## src/rtl/hwpf_stride_arb.sv

```systemverilog
// hwpf_stride_arb: shares one HPDcache request port among several stride
// prefetcher engines. Requests are granted round-robin and tagged with the
// engine index in tid; responses are steered back to their engine by tid.
// A global outstanding counter caps the number of prefetches in flight.
//
// Optional build macro HWPF_STRIDE_ARB_OUT_REG_EN: inserts a one-entry
// output register between arbitration and the dcache request port.
// Without it the request path is purely combinational.

package hwpf_stride_arb_pkg;

    localparam int unsigned TID_W = 8;

    typedef struct packed {
        logic [31:0]      addr;
        logic [1:0]       op;
        logic [TID_W-1:0] tid;
    } hpdcache_req_t;

    typedef struct packed {
        logic [31:0]      rdata;
        logic             error;
        logic [TID_W-1:0] tid;
    } hpdcache_rsp_t;

endpackage

module hwpf_stride_arb
    import hwpf_stride_arb_pkg::*;
#(
    parameter int unsigned NUM_HW_PREFETCH = 4,
    parameter int unsigned MAX_INFLIGHT    = 8,
    localparam int unsigned CNT_W = $clog2(MAX_INFLIGHT + 1),
    localparam int unsigned RR_W  = (NUM_HW_PREFETCH > 1) ? $clog2(NUM_HW_PREFETCH) : 1
) (
    input  logic                                clk_i,
    input  logic                                rst_ni,
    input  logic          [NUM_HW_PREFETCH-1:0] hwpf_req_valid_i,
    output logic          [NUM_HW_PREFETCH-1:0] hwpf_req_ready_o,
    input  hpdcache_req_t [NUM_HW_PREFETCH-1:0] hwpf_req_i,
    output logic          [NUM_HW_PREFETCH-1:0] hwpf_rsp_valid_o,
    output hpdcache_rsp_t [NUM_HW_PREFETCH-1:0] hwpf_rsp_o,
    output logic                                dcache_req_valid_o,
    input  logic                                dcache_req_ready_i,
    output hpdcache_req_t                       dcache_req_o,
    input  logic                                dcache_rsp_valid_i,
    input  hpdcache_rsp_t                       dcache_rsp_i,
    output logic          [CNT_W-1:0]           inflight_o,
    output logic                                rsp_err_o
);

    logic [RR_W-1:0]  rr_q, rr_d;
    logic [CNT_W-1:0] inflight_q, inflight_d;

    logic             found;
    logic [RR_W-1:0]  win;
    hpdcache_req_t    win_req;
    logic             can_issue;
    logic             slot_ready;
    logic             accept;
    logic             cnt_dec;

    // Round-robin search: first valid engine at or after rr_q, wrapping.
    always_comb begin
        int idx;
        // NOTE: every signal written here gets a default first, so no path
        // leaves a value unassigned and no latch is inferred.
        found = 1'b0;
        win   = '0;
        idx   = 0;
        for (int i = 0; i < int'(NUM_HW_PREFETCH); i++) begin
            idx = int'(rr_q) + i;
            if (idx >= int'(NUM_HW_PREFETCH)) begin
                idx = idx - int'(NUM_HW_PREFETCH);
            end
            if (!found && hwpf_req_valid_i[idx]) begin
                found = 1'b1;
                win   = RR_W'(idx);
            end
        end
        win_req     = hwpf_req_i[win];
        win_req.tid = TID_W'(win);
    end

    assign can_issue = (inflight_q != CNT_W'(MAX_INFLIGHT));

`ifdef HWPF_STRIDE_ARB_OUT_REG_EN
    logic          full_q, full_d;
    hpdcache_req_t req_q, req_d;

    // The slot can take a new entry if empty or draining this cycle.
    assign slot_ready = !full_q || dcache_req_ready_i;

    // Output slot: load on engine acceptance, clear when drained without refill.
    always_comb begin
        full_d = full_q;
        req_d  = req_q;
        if (accept) begin
            full_d = 1'b1;
            req_d  = win_req;
        end else if (full_q && dcache_req_ready_i) begin
            full_d = 1'b0;
        end
    end

    // Output slot storage.
    always_ff @(posedge clk_i or negedge rst_ni) begin
        if (!rst_ni) begin
            full_q <= 1'b0;
            // NOTE: the payload register is reset as well so that
            // dcache_req_o reads zero out of reset, not just its valid bit.
            req_q  <= '0;
        end else begin
            full_q <= full_d;
            req_q  <= req_d;
        end
    end

    assign dcache_req_valid_o = full_q;
    assign dcache_req_o       = req_q;
`else
    // Combinational path: the dcache ready is the winner's ready directly.
    assign slot_ready         = dcache_req_ready_i;
    assign dcache_req_valid_o = found && can_issue;
    assign dcache_req_o       = win_req;
`endif

    assign accept = found && can_issue && slot_ready;

    // Per-engine ready: only the winner sees the slot's ready.
    always_comb begin
        hwpf_req_ready_o = '0;
        if (found && can_issue) begin
            hwpf_req_ready_o[win] = slot_ready;
        end
    end

    // Response routing by tid; payload is broadcast to every engine.
    always_comb begin
        hwpf_rsp_valid_o = '0;
        hwpf_rsp_o       = '0;
        for (int i = 0; i < int'(NUM_HW_PREFETCH); i++) begin
            hwpf_rsp_valid_o[i] = dcache_rsp_valid_i && (dcache_rsp_i.tid == TID_W'(i));
            hwpf_rsp_o[i]       = dcache_rsp_i;
        end
        rsp_err_o = dcache_rsp_valid_i &&
                    ((dcache_rsp_i.tid >= TID_W'(NUM_HW_PREFETCH)) || (inflight_q == '0));
    end

    // Any response retires one request unless the count is already empty.
    assign cnt_dec = dcache_rsp_valid_i && (inflight_q != '0);

    // Next pointer and outstanding count.
    always_comb begin
        rr_d       = rr_q;
        inflight_d = inflight_q;
        if (accept) begin
            rr_d = (win == RR_W'(NUM_HW_PREFETCH - 1)) ? '0 : win + RR_W'(1);
        end
        case ({accept, cnt_dec})
            2'b10:   inflight_d = inflight_q + CNT_W'(1);
            2'b01:   inflight_d = inflight_q - CNT_W'(1);
            default: inflight_d = inflight_q;
        endcase
    end

    // Arbitration state registers.
    always_ff @(posedge clk_i or negedge rst_ni) begin
        if (!rst_ni) begin
            rr_q       <= '0;
            inflight_q <= '0;
        end else begin
            // NOTE: non-blocking assignments so every flop samples the
            // pre-edge values computed in the combinational blocks.
            rr_q       <= rr_d;
            inflight_q <= inflight_d;
        end
    end

    assign inflight_o = inflight_q;

endmodule

```

## config.mk

```make
export PLATFORM = ihp-sg13g2
export DESIGN_NAME = hwpf_stride_arb
export DESIGN_NICKNAME = d
export VERILOG_FILES = /design/src/rtl/hwpf_stride_arb.sv
export SDC_FILE = /design/constraint.sdc
export NUM_CORES = 1
export LEC_CHECK = 0
export BUFFER_PORTS_ARGS = -buffer_cell sg13g2_buf_2
export CAP_MARGIN = 20
export CORE_MARGIN = 18
export CORE_UTILIZATION = 30
export CTS_BUF_LIST = sg13g2_buf_8
export DETAILED_ROUTE_END_ITERATION = 6
export MAX_ROUTING_LAYER = Metal4
export PLACE_DENSITY_LB_ADDON = 0.05
export SYNTH_ARGS = -nofsm -noshare
export SYNTH_HDL_FRONTEND = slang
export SYNTH_SLANG_ARGS = --single-unit
```

## constraint.sdc

```tcl
create_clock -name clk_i -period 1.28 [get_ports clk_i]
set_input_delay 0.192 -clock clk_i [delete_from_list [all_inputs] [get_ports clk_i]]
set_output_delay 0.192 -clock clk_i [all_outputs]
set_load 0.005 [all_outputs]
```

## ihp-sg13g2_excerpts/config.mk

```make
# Excerpt of ihp-sg13g2/config.mk
# A value set with ?= is a default, which the design's own settings replace.
export DONT_USE_CELLS += \
sg13g2_lgcp_1 \
sg13g2_sighold \
sg13g2_slgcp_1 \
sg13g2_dfrbp_2
export IO_PLACER_V ?= Metal2
export IO_PLACER_H ?= Metal3
export CORE_MARGIN ?= 17.5
export PLACE_DENSITY ?= 0.65
export MIN_ROUTING_LAYER    ?= Metal2
export MAX_ROUTING_LAYER    ?= Metal5
```

## ihp-sg13g2_excerpts/tech.lef

```lef
# Excerpt of ihp-sg13g2/lef/sg13g2_tech.lef
LAYER Metal2
  TYPE ROUTING ;
  DIRECTION VERTICAL ;
  PITCH 0.48 ;
  WIDTH 0.20 ;
END Metal2
LAYER Metal3
  TYPE ROUTING ;
  DIRECTION HORIZONTAL ;
  PITCH 0.42 ;
  WIDTH 0.20 ;
END Metal3
LAYER Metal4
  TYPE ROUTING ;
  DIRECTION VERTICAL ;
  PITCH 0.48 ;
  WIDTH 0.20 ;
END Metal4
LAYER Metal5
  TYPE ROUTING ;
  DIRECTION HORIZONTAL ;
  PITCH 0.42 ;
  WIDTH 0.20 ;
END Metal5
# Excerpt of ihp-sg13g2/lef/sg13g2_stdcell.lef
SITE CoreSite
  CLASS CORE ;
  SIZE 0.48 BY 3.78 ;
END CoreSite
```

## ihp-sg13g2_excerpts/setRC.tcl

```tcl
# Excerpt of ihp-sg13g2/setRC.tcl
# Resistance in kohm and capacitance in pF, per um of wire. Final timing uses extracted values instead.
set_layer_rc -layer Metal2 -resistance 2.53519E-03 -capacitance 1.69121E-04
set_layer_rc -layer Metal3 -resistance 1.54329E-03 -capacitance 1.82832E-04
set_layer_rc -layer Metal4 -resistance 6.31424E-04 -capacitance 1.66454E-04
set_layer_rc -layer Metal5 -resistance 6.84051E-04 -capacitance 8.57431E-05
set_wire_rc -signal -resistance 2.07259E-03 -capacitance 1.73072E-04
set_wire_rc -clock -resistance 2.48603E-03 -capacitance 1.44812E-04
```

## ihp-sg13g2_excerpts/cells.lib

```liberty
/* Excerpt of the cell library that the flow read, with its values unchanged. Cells: for some kinds
   of gate, the type with the most total area after synthesis (run 1). It also covers part of the
   worst setup path after synthesis (run 1). Some of that path's arcs have their delay table, with
   only the index points near the path's slews and loads. Where several tables fit an arc's edges,
   the slowest sets its delay; tables that set no delay on this path are left out. Further tables
   are examples, with their first few index points only. Everything else is left out. */
/* ihp-sg13g2/lib/sg13g2_stdcell_typ_1p20V_25C.lib */
library (sg13g2_stdcell_typ_1p20V_25C) {
  delay_model : table_lookup;
  capacitive_load_unit (1,pf);
  leakage_power_unit : "1pW";
  time_unit : "1ns";
  voltage_unit : "1V";
  nom_temperature : 25;
  nom_voltage : 1.2;
  operating_conditions (sg13g2_stdcell_typ_1p20V_25C) {
    process : 1;
    temperature : 25;
    voltage : 1.2;
  }
  power_lut_template (POWER_7x7ds1) {
    variable_1 : input_transition_time;
    variable_2 : total_output_net_capacitance;
  }
  lu_table_template (TIMING_DELAY_7x7ds1) {
    variable_1 : input_net_transition;
    variable_2 : total_output_net_capacitance;
  }
  cell (sg13g2_a221oi_1) {
    area : 14.5152;
    pin (Y) {
      direction : "output";
      function : "!((A1*A2)+(B1*B2)+C1)";
      timing () {
        related_pin : "B2";
        timing_sense : negative_unate;
        timing_type : combinational;
        when : "(A1 * !A2 * B1 * !C1)";
        cell_fall (TIMING_DELAY_7x7ds1) {
          index_1 ("0.0186, 0.0966");
          index_2 ("0.001, 0.0234");
          values ( \
            "0.0498867, 0.144557", \
            "0.0800068, 0.18212" \
          );
        }
      }
    }
    pin (A1) {
      direction : "input";
      capacitance : 0.00296655;
      rise_capacitance : 0.00294125;
      fall_capacitance : 0.00299185;
    }
    pin (A2) {
      direction : "input";
      capacitance : 0.00300247;
      rise_capacitance : 0.00305076;
      fall_capacitance : 0.00295419;
    }
    pin (B1) {
      direction : "input";
      capacitance : 0.00292453;
      rise_capacitance : 0.00291621;
      fall_capacitance : 0.00293285;
    }
    pin (B2) {
      direction : "input";
      capacitance : 0.00302059;
      rise_capacitance : 0.00308525;
      fall_capacitance : 0.00295594;
    }
    pin (C1) {
      direction : "input";
      capacitance : 0.0028559;
      rise_capacitance : 0.00293337;
      fall_capacitance : 0.00277843;
    }
  }
  cell (sg13g2_buf_1) {
    area : 7.2576;
    cell_leakage_power : 110.317;
    pin (X) {
      direction : "output";
      function : "A";
    }
    pin (A) {
      direction : "input";
      capacitance : 0.00226339;
      rise_capacitance : 0.00229273;
      fall_capacitance : 0.00223405;
    }
  }
  cell (sg13g2_buf_16) {
    area : 45.36;
    pin (X) {
      direction : "output";
      function : "A";
      timing () {
        related_pin : "A";
        timing_sense : positive_unate;
        timing_type : combinational;
        cell_rise (TIMING_DELAY_7x7ds1) {
          index_1 ("0.0186, 0.0966, 0.174");
          index_2 ("0.001, 0.3744");
          values ( \
            "0.0559696, 0.129942", \
            "0.09361, 0.168776", \
            "0.118026, 0.195208" \
          );
        }
      }
    }
    pin (A) {
      direction : "input";
      capacitance : 0.0170499;
      rise_capacitance : 0.0173358;
      fall_capacitance : 0.016764;
    }
  }
  cell (sg13g2_dfrbpq_1) {
    area : 48.9888;
    cell_leakage_power : 510.516;
    pin (Q) {
      direction : "output";
      function : "IQ";
    }
    pin (CLK) {
      direction : "input";
      capacitance : 0.00276968;
      rise_capacitance : 0.00296935;
      fall_capacitance : 0.00253673;
    }
    pin (D) {
      direction : "input";
      capacitance : 0.00141962;
      rise_capacitance : 0.00140953;
      fall_capacitance : 0.00142972;
    }
    pin (RESET_B) {
      direction : "input";
      capacitance : 0.00508666;
      rise_capacitance : 0.00509659;
      fall_capacitance : 0.00507838;
    }
    ff (IQ,IQN) {
      clear : "RESET_B'";
      clocked_on : "CLK";
      next_state : "D";
    }
  }
  cell (sg13g2_inv_8) {
    area : 18.144;
    pin (Y) {
      direction : "output";
      function : "!(A)";
      timing () {
        related_pin : "A";
        timing_sense : negative_unate;
        timing_type : combinational;
        cell_rise (TIMING_DELAY_7x7ds1) {
          index_1 ("0.0186, 0.0966");
          index_2 ("0.001, 0.1872");
          values ( \
            "0.0163317, 0.0846279", \
            "0.0300496, 0.127015" \
          );
        }
      }
    }
    pin (A) {
      direction : "input";
      capacitance : 0.0224507;
      rise_capacitance : 0.0228521;
      fall_capacitance : 0.0220493;
    }
  }
  cell (sg13g2_mux4_1) {
    area : 38.1024;
    cell_leakage_power : 464.975;
    pin (X) {
      direction : "output";
      function : "(A0*(!S0*!S1))+(A1*(S0*!S1))+(A2*(!S0*S1))+(A3*(S0*S1))";
      timing () {
        related_pin : "S0";
        timing_sense : negative_unate;
        timing_type : combinational;
        when : "(A2 * !A3 * S1)";
        cell_fall (TIMING_DELAY_7x7ds1) {
          index_1 ("0.0186, 0.0966");
          index_2 ("0.001, 0.0234");
          values ( \
            "0.194835, 0.275779", \
            "0.234428, 0.315231" \
          );
        }
      }
      internal_power () {
        related_pin : "S1";
        rise_power (POWER_7x7ds1) {
          index_1 ("0.0186, 0.0966");
          index_2 ("0.001, 0.0234");
          values ( \
            "0.00743647, 0.00773567", \
            "0.00772987, 0.00809227" \
          );
        }
      }
    }
    pin (A0) {
      direction : "input";
      capacitance : 0.0027824;
      rise_capacitance : 0.00282588;
      fall_capacitance : 0.00273892;
    }
    pin (A1) {
      direction : "input";
      capacitance : 0.00275974;
      rise_capacitance : 0.00280055;
      fall_capacitance : 0.00271894;
    }
    pin (A2) {
      direction : "input";
      capacitance : 0.00278105;
      rise_capacitance : 0.0028228;
      fall_capacitance : 0.0027393;
    }
    pin (A3) {
      direction : "input";
      capacitance : 0.00284281;
      rise_capacitance : 0.00288339;
      fall_capacitance : 0.00280222;
    }
    pin (S0) {
      direction : "input";
      capacitance : 0.00824878;
      rise_capacitance : 0.00983066;
      fall_capacitance : 0.0066669;
    }
    pin (S1) {
      direction : "input";
      capacitance : 0.00501805;
      rise_capacitance : 0.0050733;
      fall_capacitance : 0.0049628;
    }
  }
  cell (sg13g2_nor2b_2) {
    area : 12.7008;
    pin (Y) {
      direction : "output";
      function : "!(A+!B_N)";
      timing () {
        related_pin : "B_N";
        timing_sense : positive_unate;
        timing_type : combinational;
        cell_rise (TIMING_DELAY_7x7ds1) {
          index_1 ("0.0186, 0.0966, 0.174");
          index_2 ("0.001, 0.0468");
          values ( \
            "0.0785573, 0.213982", \
            "0.116584, 0.252127", \
            "0.14183, 0.278166" \
          );
        }
      }
    }
    pin (A) {
      direction : "input";
      capacitance : 0.00567165;
      rise_capacitance : 0.00582798;
      fall_capacitance : 0.00551533;
    }
    pin (B_N) {
      direction : "input";
      capacitance : 0.00268047;
      rise_capacitance : 0.00272502;
      fall_capacitance : 0.00263592;
    }
  }
  cell (sg13g2_nor3_1) {
    area : 9.072;
    cell_leakage_power : 95.0841;
    pin (Y) {
      direction : "output";
      function : "!(A+B+C)";
    }
    pin (A) {
      direction : "input";
      capacitance : 0.00301098;
      rise_capacitance : 0.00297013;
      fall_capacitance : 0.00305182;
    }
    pin (B) {
      direction : "input";
      capacitance : 0.00302226;
      rise_capacitance : 0.00301265;
      fall_capacitance : 0.00303188;
    }
    pin (C) {
      direction : "input";
      capacitance : 0.00289876;
      rise_capacitance : 0.00297618;
      fall_capacitance : 0.00282134;
    }
  }
}
```

; ---- Cells and area after synthesis (run 1), for the excerpt's cell types
[synth_cells_by_type]
columns = cell, count, total_area_um2
row1 = mux4_1, 34, 1295.5
row2 = buf_1, 171, 1241.0
row3 = dfrbpq_1, 6, 293.9
row4 = buf_16, 3, 136.1
row5 = nor3_1, 9, 81.6
row6 = a221oi_1, 2, 29.0
row7 = nor2b_2, 2, 25.4
row8 = inv_8, 1, 18.1
row9 = other types (21), 71, 720.2
row10 = all cells, 299, 3841.0

; ---- Worst setup path after synthesis (run 1), arc by arc
; OpenSTA, ideal clock, no wires.
[synth_path_start]
kind = input to output
input_arrival_ns = 0.1920
[synth_path_arcs]
columns = cell, pins, edges, in_slew_ns, output_load_pF, arc_delay_ns, out_arrival_ns
row1 = nor2b_2, B_N to Y, rise to rise, 0.0000, 0.0088, 0.0925, 0.2845
row2 = a221oi_1, B2 to Y, rise to fall, 0.0547, 0.0027, 0.0713, 0.3558
row3 = a21o_2, B1 to X, fall to fall, 0.0661, 0.0305, 0.1864, 0.5422
row4 = inv_8, A to Y, fall to rise, 0.0714, 0.0385, 0.0433, 0.5855
row5 = buf_16, A to X, rise to rise, 0.0360, 0.0941, 0.0829, 0.6684
row6 = mux4_1, S0 to X, rise to fall, 0.0378, 0.0050, 0.2190, 0.8874
[synth_path_end]
arrival_ns = 0.8874
t_required_ns = 1.0880
path_slack_ns = 0.2006

==> out/qor.txt, run 1 <==
Status = complete, but fails checks
Failing checks = negative setup slack
Largest net degree at the start of global routing = 9
RSZ-0062 raised after global routing = yes
Fraction of layout cells with a size suffix above 1 = 67.3%
Die H = 149 um
Initial DRC Count = 100
Top-area cell type share of the netlist area = 33.7%
PortBufs = 233
Worst rel slew slack = 89.1%
Clk root buf = buf_8
First-pass DRT Iterations = 4
Register area share after synthesis = 7.65%
Most used DFF post-synth = dfrbpq_1
FF+latch count, synth = 6
CP max stage delay = 0.22 ns
Slowest-stage cell, CP = mux4_1
# diodes = 0
Post-CTS Hold Fix Bufs = 0
Sw frac = 31.9%
Metal2 wire length = 7580 um
Max-fanout violation count = 0
WL final = 15000 um
Final WS setup = -0.0262 ns
DR vias/cell = 5.39
DR vias = 2160
Cell with the most instances after synthesis = buf_1
Peak VDD IR = 7290 uV
Synth area leader = mux4_1
Count of different cell masters after synthesis = 29
Area growth, synth to finish = 38.7%
Clk buf depth = 2
Wire length on Metal3 = 6960 um
Critical Path RT = 1.09 ns
Post-route ant nets = 0
Pre-CTS setup slack = -0.0373 ns
Die Wd = 149 um
Comb pwr share = 82.9%
Final Skew = 0.000939 ns
Least-Margin Pin Slew = 0.273 ns
P per Cell Area = 710 nW/um^2
Post-Synthesis Cell Area = 3840 sq um
Total Routing Usage GR = 11.8%
Startpoint class of the critical path = primary input
NumNets Final = 620
Synth cell count leaders = buf_1, mux4_1, inv_1
Tmin final = 1.31 ns
Worst Path Arrival = 1.11 ns
Clock Power Share = 6.1%
Synth warn = 1
Cell count after synthesis = 299
TritonCTS clock tree = done
Metal4 wire len = 456 um
Int Pwr = 0.00258 W
Static leakage = 489 nW
Total power draw = 0.00378 W
Critical path buffers and inverters = 4
Global-route wire length before repair = 20200 um
Max Transition Viols Final = 0
Clock Latency Late Sink = 0.12 ns
Crit. End Element = output port
Site Rows = 29
GRT overflow = 0
Initial Utilization = 31.1%
I/O pins = 437
Post-route DRC = 0
Max Cap Viol = 0
Routability cong. = 0.793
Crit path max fanout = 6
Number of buffers created by CTS = 3
Core area = 12400 sq um
Top cells by area, synth = mux4_1, buf_1, dfrbpq_1, buf_16, buf_8
CP dominant cell by count = buf_2
# Taps = 0
Vias in the first global route = 2526
Worst-path clk slew = 0.02 ns
Fmax = 766 MHz
Final setup violation count = 33
Final Non-Filler Cells = 401
Flop pwr share = 11.0%
Critical path class = primary input to output port
WHS = 0.315 ns
Max Used Layer = Metal4
Hpwl dp = 13600 um
Mean post-synth cell area = 12.8 sq um
Initial antenna violation count = 0
Final period util = 102%
Switching power = 0.00121 W
Sink Count = 6
Final Hold Fails = 0
H-tree levels = 1
Hold WC Path Type = flip-flop to flip-flop
Wire per inst = 37.4 um
Critical path's top delay family = buffers and inverters
Crit path cell chain = buf_2 > nor2b_2 > a221oi_1 > a21o_2 > inv_8 > buf_16 > mux4_1 > buf_2
Die area = 22200 sq um
Placed Cells = 389
==> metal layers <==
metal | track usage (%) | vias up
Metal1 | - | 1101
Metal2 | 19.1 | 974
Metal3 | 14.2 | 85
Metal4 | 1.31 | 0
Metal5 | - | -
==> power groups by stage <==
stage	clock, W	sequential (W)	combinational (W)
3_5_place_dp	0	0.000409	0.00287
2_1_floorplan	0	0.000422	0.00186
6_report	0.000230	0.000416	0.00314
3_3_place_gp	0	0.000411	0.00288
5_1_grt	0.000245	0.000423	0.00334
4_1_cts	0.000237	0.000415	0.00312
==> cell type report <==
cell class / instances / area [sq um]
Tie cell: 6 / 43.5
Timing Repair Buffer: 276 / 2850
Sequential cell: 6 / 298
Multi-Input combinational cell: 98 / 1980
Clock buffer: 3 / 70.8
Inverter: 12 / 81.6
Fill cell: 769 / 7040
==> flip-flops by register name (all words and copies together), names as in the netlist <==
name / flops
rr_q: 2
inflight_o: 4
==> worst reg2reg max path, delay by kind of cell (launching register included) <==
kind	cells	stage delay, ns
AO/OA/AOI/OAI	3	0.38
flip-flops	1	0.20
XOR/XNOR	1	0.08
buffers and inverters	4	0.28
==> cell usage in the layout (no fill, tap or decap) <==
cell,count
nand4_1,2
buf_1,24
inv_2,2
tielo,6
o21ai_1,9
xnor2_1,2
mux2_1,2
nor2b_2,2
buf_8,10
nand2_1,5
inv_1,9
inv_8,1
dfrbpq_1,4
nand3_1,3
mux4_1,34
a22oi_1,2
nor4_2,2
nor3_2,4
and2_1,1
a21oi_1,6
or4_1,1
nor3_1,5
a21o_1,2
dfrbpq_2,2
buf_16,8
nand2b_1,2
a21o_2,1
nor2_1,8
buf_2,237
or2_1,2
a221oi_1,2
nand2_2,1
==> path summary, 6_finish.rpt <==
check | startpoint | end | slack (ns) | depth (start not counted)
worst max-delay path | hwpf_req_valid_i[2] | dcache_req_o[15] | -0.03 | 8
min in group asynchronous | rst_ni | rr_q[1] | 0.32 | 1
worst min register to register | rr_q[1] | rr_q[1] | 0.31 | 2
worst min-delay path | rr_q[1] | rr_q[1] | 0.31 | 2
max in group asynchronous | rst_ni | inflight_o[3] | 0.94 | 1
worst max register to register | rr_q[0] | rr_q[1] | 0.21 | 8
==> repair_timing <==
| item | in CTS | in global routing |
|---|---|---|
| resized for setup | 14 | 9 |
| setup buffers | 7 | 3 |
| pin swaps | 3 | 2 |
| setup endpoints to repair | 38 | 38 |
==> logic make-up after synthesis <==
logic type / count (synthesis) / share of synthesized area, %
xor gates and xnor gates: 2 / 0.756
DFF: 6 / 7.65
AOI/OAI and AO/OA: 22 / 5.90
buffers and inverters: 194 / 41.4
other: 1 / 0.189
and+or+nand+nor: 38 / 9.40
muxes: 36 / 34.7
==> per-stage QoR <==
stage               TNS (ns)  area [sq um]  utilization [%]
floorplan                  0          3880                -
global placement      -0.647          4980             40.3
detailed placement    -0.504          4980             40.3
CTS                    -1.23          5270             42.6
global route           -2.71          5330             43.1
finish                -0.558          5330             43.1
Note: power is estimated with default switching activity, not from simulation.
==> inputs of run 2 (changes only) <==
REMOVE_ABC_BUFFERS = 1   (was not set)
==> out/qor.txt, run 2 (synthesis gave the netlist of run 1 again) <==
NumNets Final = 629 (+1.5%)
FF-to-FF path depth = 8 (unchanged)
First-pass DRT Iterations = 6 (+2)
P per Cell Area = 702 nW/um^2 (-1.2%)
Initial antenna violation count = 0 (unchanged)
Clock Latency Late Sink = 0.12 ns (about the same)
Total power draw = 0.00379 W (+0.25%)
Die area = 22200 sq um (unchanged)
Crit path cell chain = buf_8 > nor2b_2 > a221oi_1 > a21o_2 > inv_8 > buf_2 > mux4_1 > buf_2
# Taps = 0 (unchanged)
RR Endpoint = rr_q[0]
Final Non-Filler Cells = 410 (+2.2%)
Area growth, synth to finish = 40.7%
Fraction of layout cells with a size suffix above 1 = 67.8% (+0.47 points)
Number of buffers created by CTS = 3 (unchanged)
Max Transition Viols Final = 0 (unchanged)
Static leakage = 480 nW (-1.7%)
Flop pwr share = 10.9% (about the same)
Peak VDD IR = 7500 uV (+2.9%)
Sink Count = 6 (unchanged)
Clock Power Share = 5.9% (-0.2 points)
Largest net degree at the start of global routing = 9 (unchanged)
TritonCTS clock tree = done
Final period util = 101% (-1.4 points)
Core area = 12400 sq um (unchanged)
Die H = 149 um (unchanged)
Final setup violation count = 5 (-85%)
Status = complete, but fails checks
Total Routing Usage GR = 15.2% (+3.5 points)
FF-to-FF setup slack = 0.29 ns (+0.08 ns)
Global-route wire length before repair = 24900 um (+23%)
Pre-CTS setup slack = -0.0371 ns (+0.000237 ns)
GRT overflow = 0 (unchanged)
Failing checks = negative setup slack
Crit. End Element = output port
# diodes = 0 (unchanged)
Final Skew = 0.00140 ns (+0.000457 ns)
I/O pins = 437 (unchanged)
Commonest non-fill, non-tap cell in the layout = buf_2
Hpwl dp = 17600 um (+30%)
Post-CTS Hold Fix Bufs = 0 (unchanged)
Initial DRC Count = 136 (+36%)
Wire per inst = 48.4 um (+29%)
Vias in the first global route = 2716 (+7.5%)
Post-route ant nets = 0 (unchanged)
Switching power = 0.00119 W (-1.5%)
Die Wd = 149 um (unchanged)
Final Hold Fails = 0 (unchanged)
Final Util = 43.7% (+0.63 points)
Worst Path Arrival = 1.10 ns (about the same)
CP dominant cell by count = buf_2
Site Rows = 29 (unchanged)
DR vias/cell = 5.66 (+5.1%)
Clk buf depth = 2 (unchanged)
Critical Path RT = 1.09 ns (about the same)
Max Cap Viol = 0 (unchanged)
Placed Cells = 394 (+1.3%)
R2r startpoint = rr_q[0]
PortBufs = 233 (unchanged)
Most frequent cells in the layout = buf_2, mux4_1, buf_1, buf_8
Startpoint class of the critical path = primary input
Initial Utilization = 31.1% (unchanged)
Final WS setup = -0.00822 ns (+0.0180 ns)
Tmin final = 1.29 ns (-0.0180 ns)
Slowest-stage cell, CP = mux4_1
Least-Margin Pin Slew = 0.169 ns (-0.104 ns)
Worst rel slew slack = 93.3% (+4.2 points)
Hold WC Path Type = primary input to async pin
Sw frac = 31.3% (-0.56 points)
DR vias = 2322 (+7.5%)
Int Pwr = 0.00260 W (+1.1%)
Critical path class = primary input to output port
Crit path max fanout = 6 (unchanged)
CP max stage delay = 0.22 ns (about the same)
Fin Setup TNS = -0.0175 ns (+0.541 ns)
Routability cong. = 0.839 (+5.8%)
WL final = 19800 um (+32%)
Post-route DRC = 0 (unchanged)
H-tree levels = 1 (unchanged)
Max reg flops = 4 (unchanged)
Fmax = 776 MHz (+1.4%)
Max-fanout violation count = 0 (unchanged)
RSZ-0062 raised after global routing = yes
Worst-path clk slew = 0.02 ns (about the same)
Comb pwr share = 83.2% (+0.3 points)
Clk root buf = buf_8
## run 2: per-layer routing
layer | wire, um | global-route usage, % | up-vias | share of wire [%]
Metal1 | - | - | 1116 | -
Metal3 | 11200 | 22.7 | 66 | 57
Metal4 | 562 | 1.17 | 0 | 2.8
Metal5 | 0 | - | - | 0
Metal2 | 8070 | 19.7 | 1140 | 41
## run 2: worst max-delay path by stage
| stage | from | end | slack, ns | cells past startpoint |
|---|---|---|---|---|
| floorplan | hwpf_req_valid_i[0] | dcache_req_o[13] | -0.45 | 4 |
| global placement | hwpf_req_valid_i[2] | dcache_req_o[40] | -0.04 | 8 |
| detailed placement | hwpf_req_valid_i[2] | dcache_req_o[37] | -0.04 | 8 |
| CTS | rr_q[1] | dcache_req_o[37] | -0.02 | 7 |
| global route | rr_q[1] | dcache_req_o[31] | -0.06 | 7 |
| finish | hwpf_req_valid_i[2] | dcache_req_o[40] | -0.008 | 8 |
## run 2: cell type report
class                      count  area, sq um
clock buffer                   3         70.8
sequential                     6          298
multi-input combinational     98         1990
tie                            6         43.5
inverter                      12         81.6
fill                         791         6960
timing repair buffer         285         2920
## run 2: timing repair
action / in CTS / in global routing
pin swaps: 5 / 4
setup buffers: 8 / 6
endpoints found under the hold margin: 0 / 0
resized for setup: 9 / 16
endpoints found under the setup margin: 36 / 40
## run 2: per-stage QoR
stage                     area, sq um  hold WS (ns)
after detailed placement         5050         0.321
after CTS                        5260         0.297
after global placement           5050         0.322
after floorplan                  2360         0.289
after global routing             5410         0.302
final                            5410         0.295
## run 2: power groups by stage
stage                     combinational, W  clock (W)  sequential [W]
after floorplan                    0.00151          0        0.000437
after global placement             0.00290          0        0.000411
after detailed placement           0.00289          0        0.000410
after CTS                          0.00304   0.000227        0.000414
after global routing               0.00335   0.000236        0.000423
final                              0.00315   0.000225        0.000413
## run 2: critical path, delay by kind of cell
| family | cells | cell delay (ns) |
|---|---|---|
| buffers and inverters | 4 | 0.29 |
| multiplexers | 1 | 0.22 |
| AND/OR/NAND/NOR | 1 | 0.11 |
| AO/OA/AOI/OAI | 2 | 0.27 |
==> inputs of run 3 (changes only) <==
CORE_UTILIZATION = 31   (was 30)
==> out/qor.txt, run 3 (synthesis gave the netlist of run 1 again) <==
Post-route DRC = 0 (unchanged)
WL final = 20200 um (+1.8%)
Site Rows = 29 (unchanged)
Global routing usage on Metal4 = 2.64% (+1.5 points)
RSZ-0062 raised after global routing = yes
Metal2 wire length = 8540 um (+5.9%)
Final Util = 44.8% (+1.1 points)
Crit path max fanout = 6 (unchanged)
Wire length on Metal3 = 10600 um (-5.3%)
Final setup violation count = 24 (+19)
Most frequent cells in the layout = buf_2, mux4_1, buf_1, buf_16, buf_8
Largest net degree at the start of global routing = 9 (unchanged)
Max Cap Viol = 0 (unchanged)
Crit. End Element = output port
Critical Path RT = 1.09 ns (about the same)
Final Skew = 0.00105 ns (-0.000351 ns)
Max Transition Viols Final = 0 (unchanged)
Clock Latency Late Sink = 0.12 ns (about the same)
Total power draw = 0.00387 W (+2.1%)
Initial DRC Count = 96 (-29%)
# Taps = 0 (unchanged)
DR vias/cell = 5.82 (+2.7%)
Hold WC Path Type = primary input to async pin
Final Non-Filler Cells = 397 (-3.2%)
Max-fanout violation count = 0 (unchanged)
Worst Path Arrival = 1.11 ns (about the same)
Sink Count = 6 (unchanged)
Tmin final = 1.30 ns (+0.0123 ns)
Hpwl dp = 18200 um (+3.4%)
Initial Utilization = 31.6% (+0.54 points)
Worst-path clk slew = 0.02 ns (about the same)
Post-CTS Hold Fix Bufs = 0 (unchanged)
PortBufs = 233 (unchanged)
Peak VDD IR = 4360 uV (-42%)
DR vias = 2310 (-0.52%)
Status = complete, but fails checks
GR peak layer = Metal2
Die area = 21700 sq um (-2.5%)
Core area = 12200 sq um (-1.7%)
Final WS setup = -0.0205 ns (-0.0123 ns)
Critical path class = flip-flop to output port
Max reg flops = 4 (unchanged)
Placed Cells = 389 (-1.3%)
Post-route ant nets = 0 (unchanged)
Final period util = 102% (+0.96 points)
Total Routing Usage GR = 16.2% (+0.96 points)
H-tree levels = 1 (unchanged)
Number of buffers created by CTS = 3 (unchanged)
Least-Margin Pin Slew = 0.219 ns (+0.0496 ns)
Initial antenna violation count = 0 (unchanged)
Clk root buf = buf_8
Static leakage = 467 nW (-2.8%)
Die Wd = 147 um (-1.2%)
Global-route wire length before repair = 25500 um (+2.5%)
Clk buf depth = 2 (unchanged)
Metal4 wire len = 1040 um (+86%)
Wire per inst = 50.9 um (+5.2%)
First-pass DRT Iterations = 4 (-2)
Commonest non-fill, non-tap cell in the layout = buf_2
Fraction of layout cells with a size suffix above 1 = 67.8% (about the same)
# diodes = 0 (unchanged)
GR Util Metal3 = 21.7% (-0.92 points)
Vias in the first global route = 2498 (-8.0%)
Routability cong. = 0.855 (+1.9%)
Failing checks = negative setup slack
Metal2 Use GR = 22.5% (+2.8 points)
TritonCTS clock tree = done
NumNets Final = 616 (-2.1%)
P per Cell Area = 711 nW/um^2 (+1.4%)
Startpoint class of the critical path = flip-flop
Final Hold Fails = 0 (unchanged)
Die H = 147 um (-1.2%)
Fmax = 769 MHz (-0.95%)
Worst rel slew slack = 91.3% (-2.0 points)
I/O pins = 437 (unchanged)
GRT overflow = 0 (unchanged)
Area growth, synth to finish = 41.8%
-- run 3: changes by cell type in the layout (fill, tap and decap cells not counted), moves of 3 or more --
| cell | previous run | this run |
|---|---|---|
| nor3_2 | 5 | 2 |
| buf_8 | 14 | 11 |
| buf_2 | 240 | 233 |
| buf_1 | 27 | 19 |
| nor3_1 | 4 | 7 |
| buf_16 | 6 | 12 |
-- run 3: metal layers --
metal | vias up | part of all wire, %
Metal2 | 1150 | 42
Metal5 | - | 0
Metal3 | 66 | 53
Metal1 | 1094 | -
Metal4 | 0 | 5.2
-- run 3: cell type report --
cell class | count | area, sq um
tie cells | 6 | 43.5
clock buffers | 3 | 70.8
inverters | 12 | 79.8
repair buffers | 272 | 2980
fillers | 779 | 6710
flip-flops and latches | 6 | 298
multi-input cells | 98 | 1970
-- run 3: worst paths after layout --
check,start,to,slack (ns),cells past startpoint
hold / removal,rst_ni,rr_q[0],0.31,1
min in group clk_i,rr_q[1],rr_q[1],0.37,3
setup / recovery,rr_q[0],dcache_req_o[26],-0.02,7
setup reg to reg,rr_q[0],rr_q[1],0.26,8
hold reg to reg,rr_q[1],rr_q[1],0.37,3
max in group asynchronous,rst_ni,inflight_o[0],0.95,1
-- run 3: stage by stage --
stage	TNS, ns	hold slack [ns]	instance area [sq um]	worst slack (ns)
after CTS	-0.661	0.313	5240	-0.0311
after global routing	-2.14	0.325	5450	-0.0827
after detailed placement	-0.542	0.321	4960	-0.0585
after global placement	-0.435	0.319	4960	-0.0467
final	-0.251	0.313	5450	-0.0205
after floorplan	-14.03	0.289	2360	-0.451
-- run 3: worst max-delay path, stage by stage, from the launching register on --
cell and delay [ns]:
dfrbpq_2 0.19, nor2b_2 0.04, or2_1 0.10, a21o_2 0.18, inv_8 0.07, buf_16 0.09
mux4_1 0.22, buf_2 0.09
-- run 3: timing repair --
action                                  in CTS  in global routing
hold endpoints to repair                     0                  0
endpoints found under the setup margin      36                 38
resized for setup                           20                 14
setup buffers                                4                  1
pin swaps                                    2                  0
-- run 3: power by group --
group,internal (W),switching (W),total (W)
Sequential,0.000376,0.0000373,0.000413
Clock,0.000172,0.0000574,0.000229
Combinational,0.00214,0.00109,0.00323
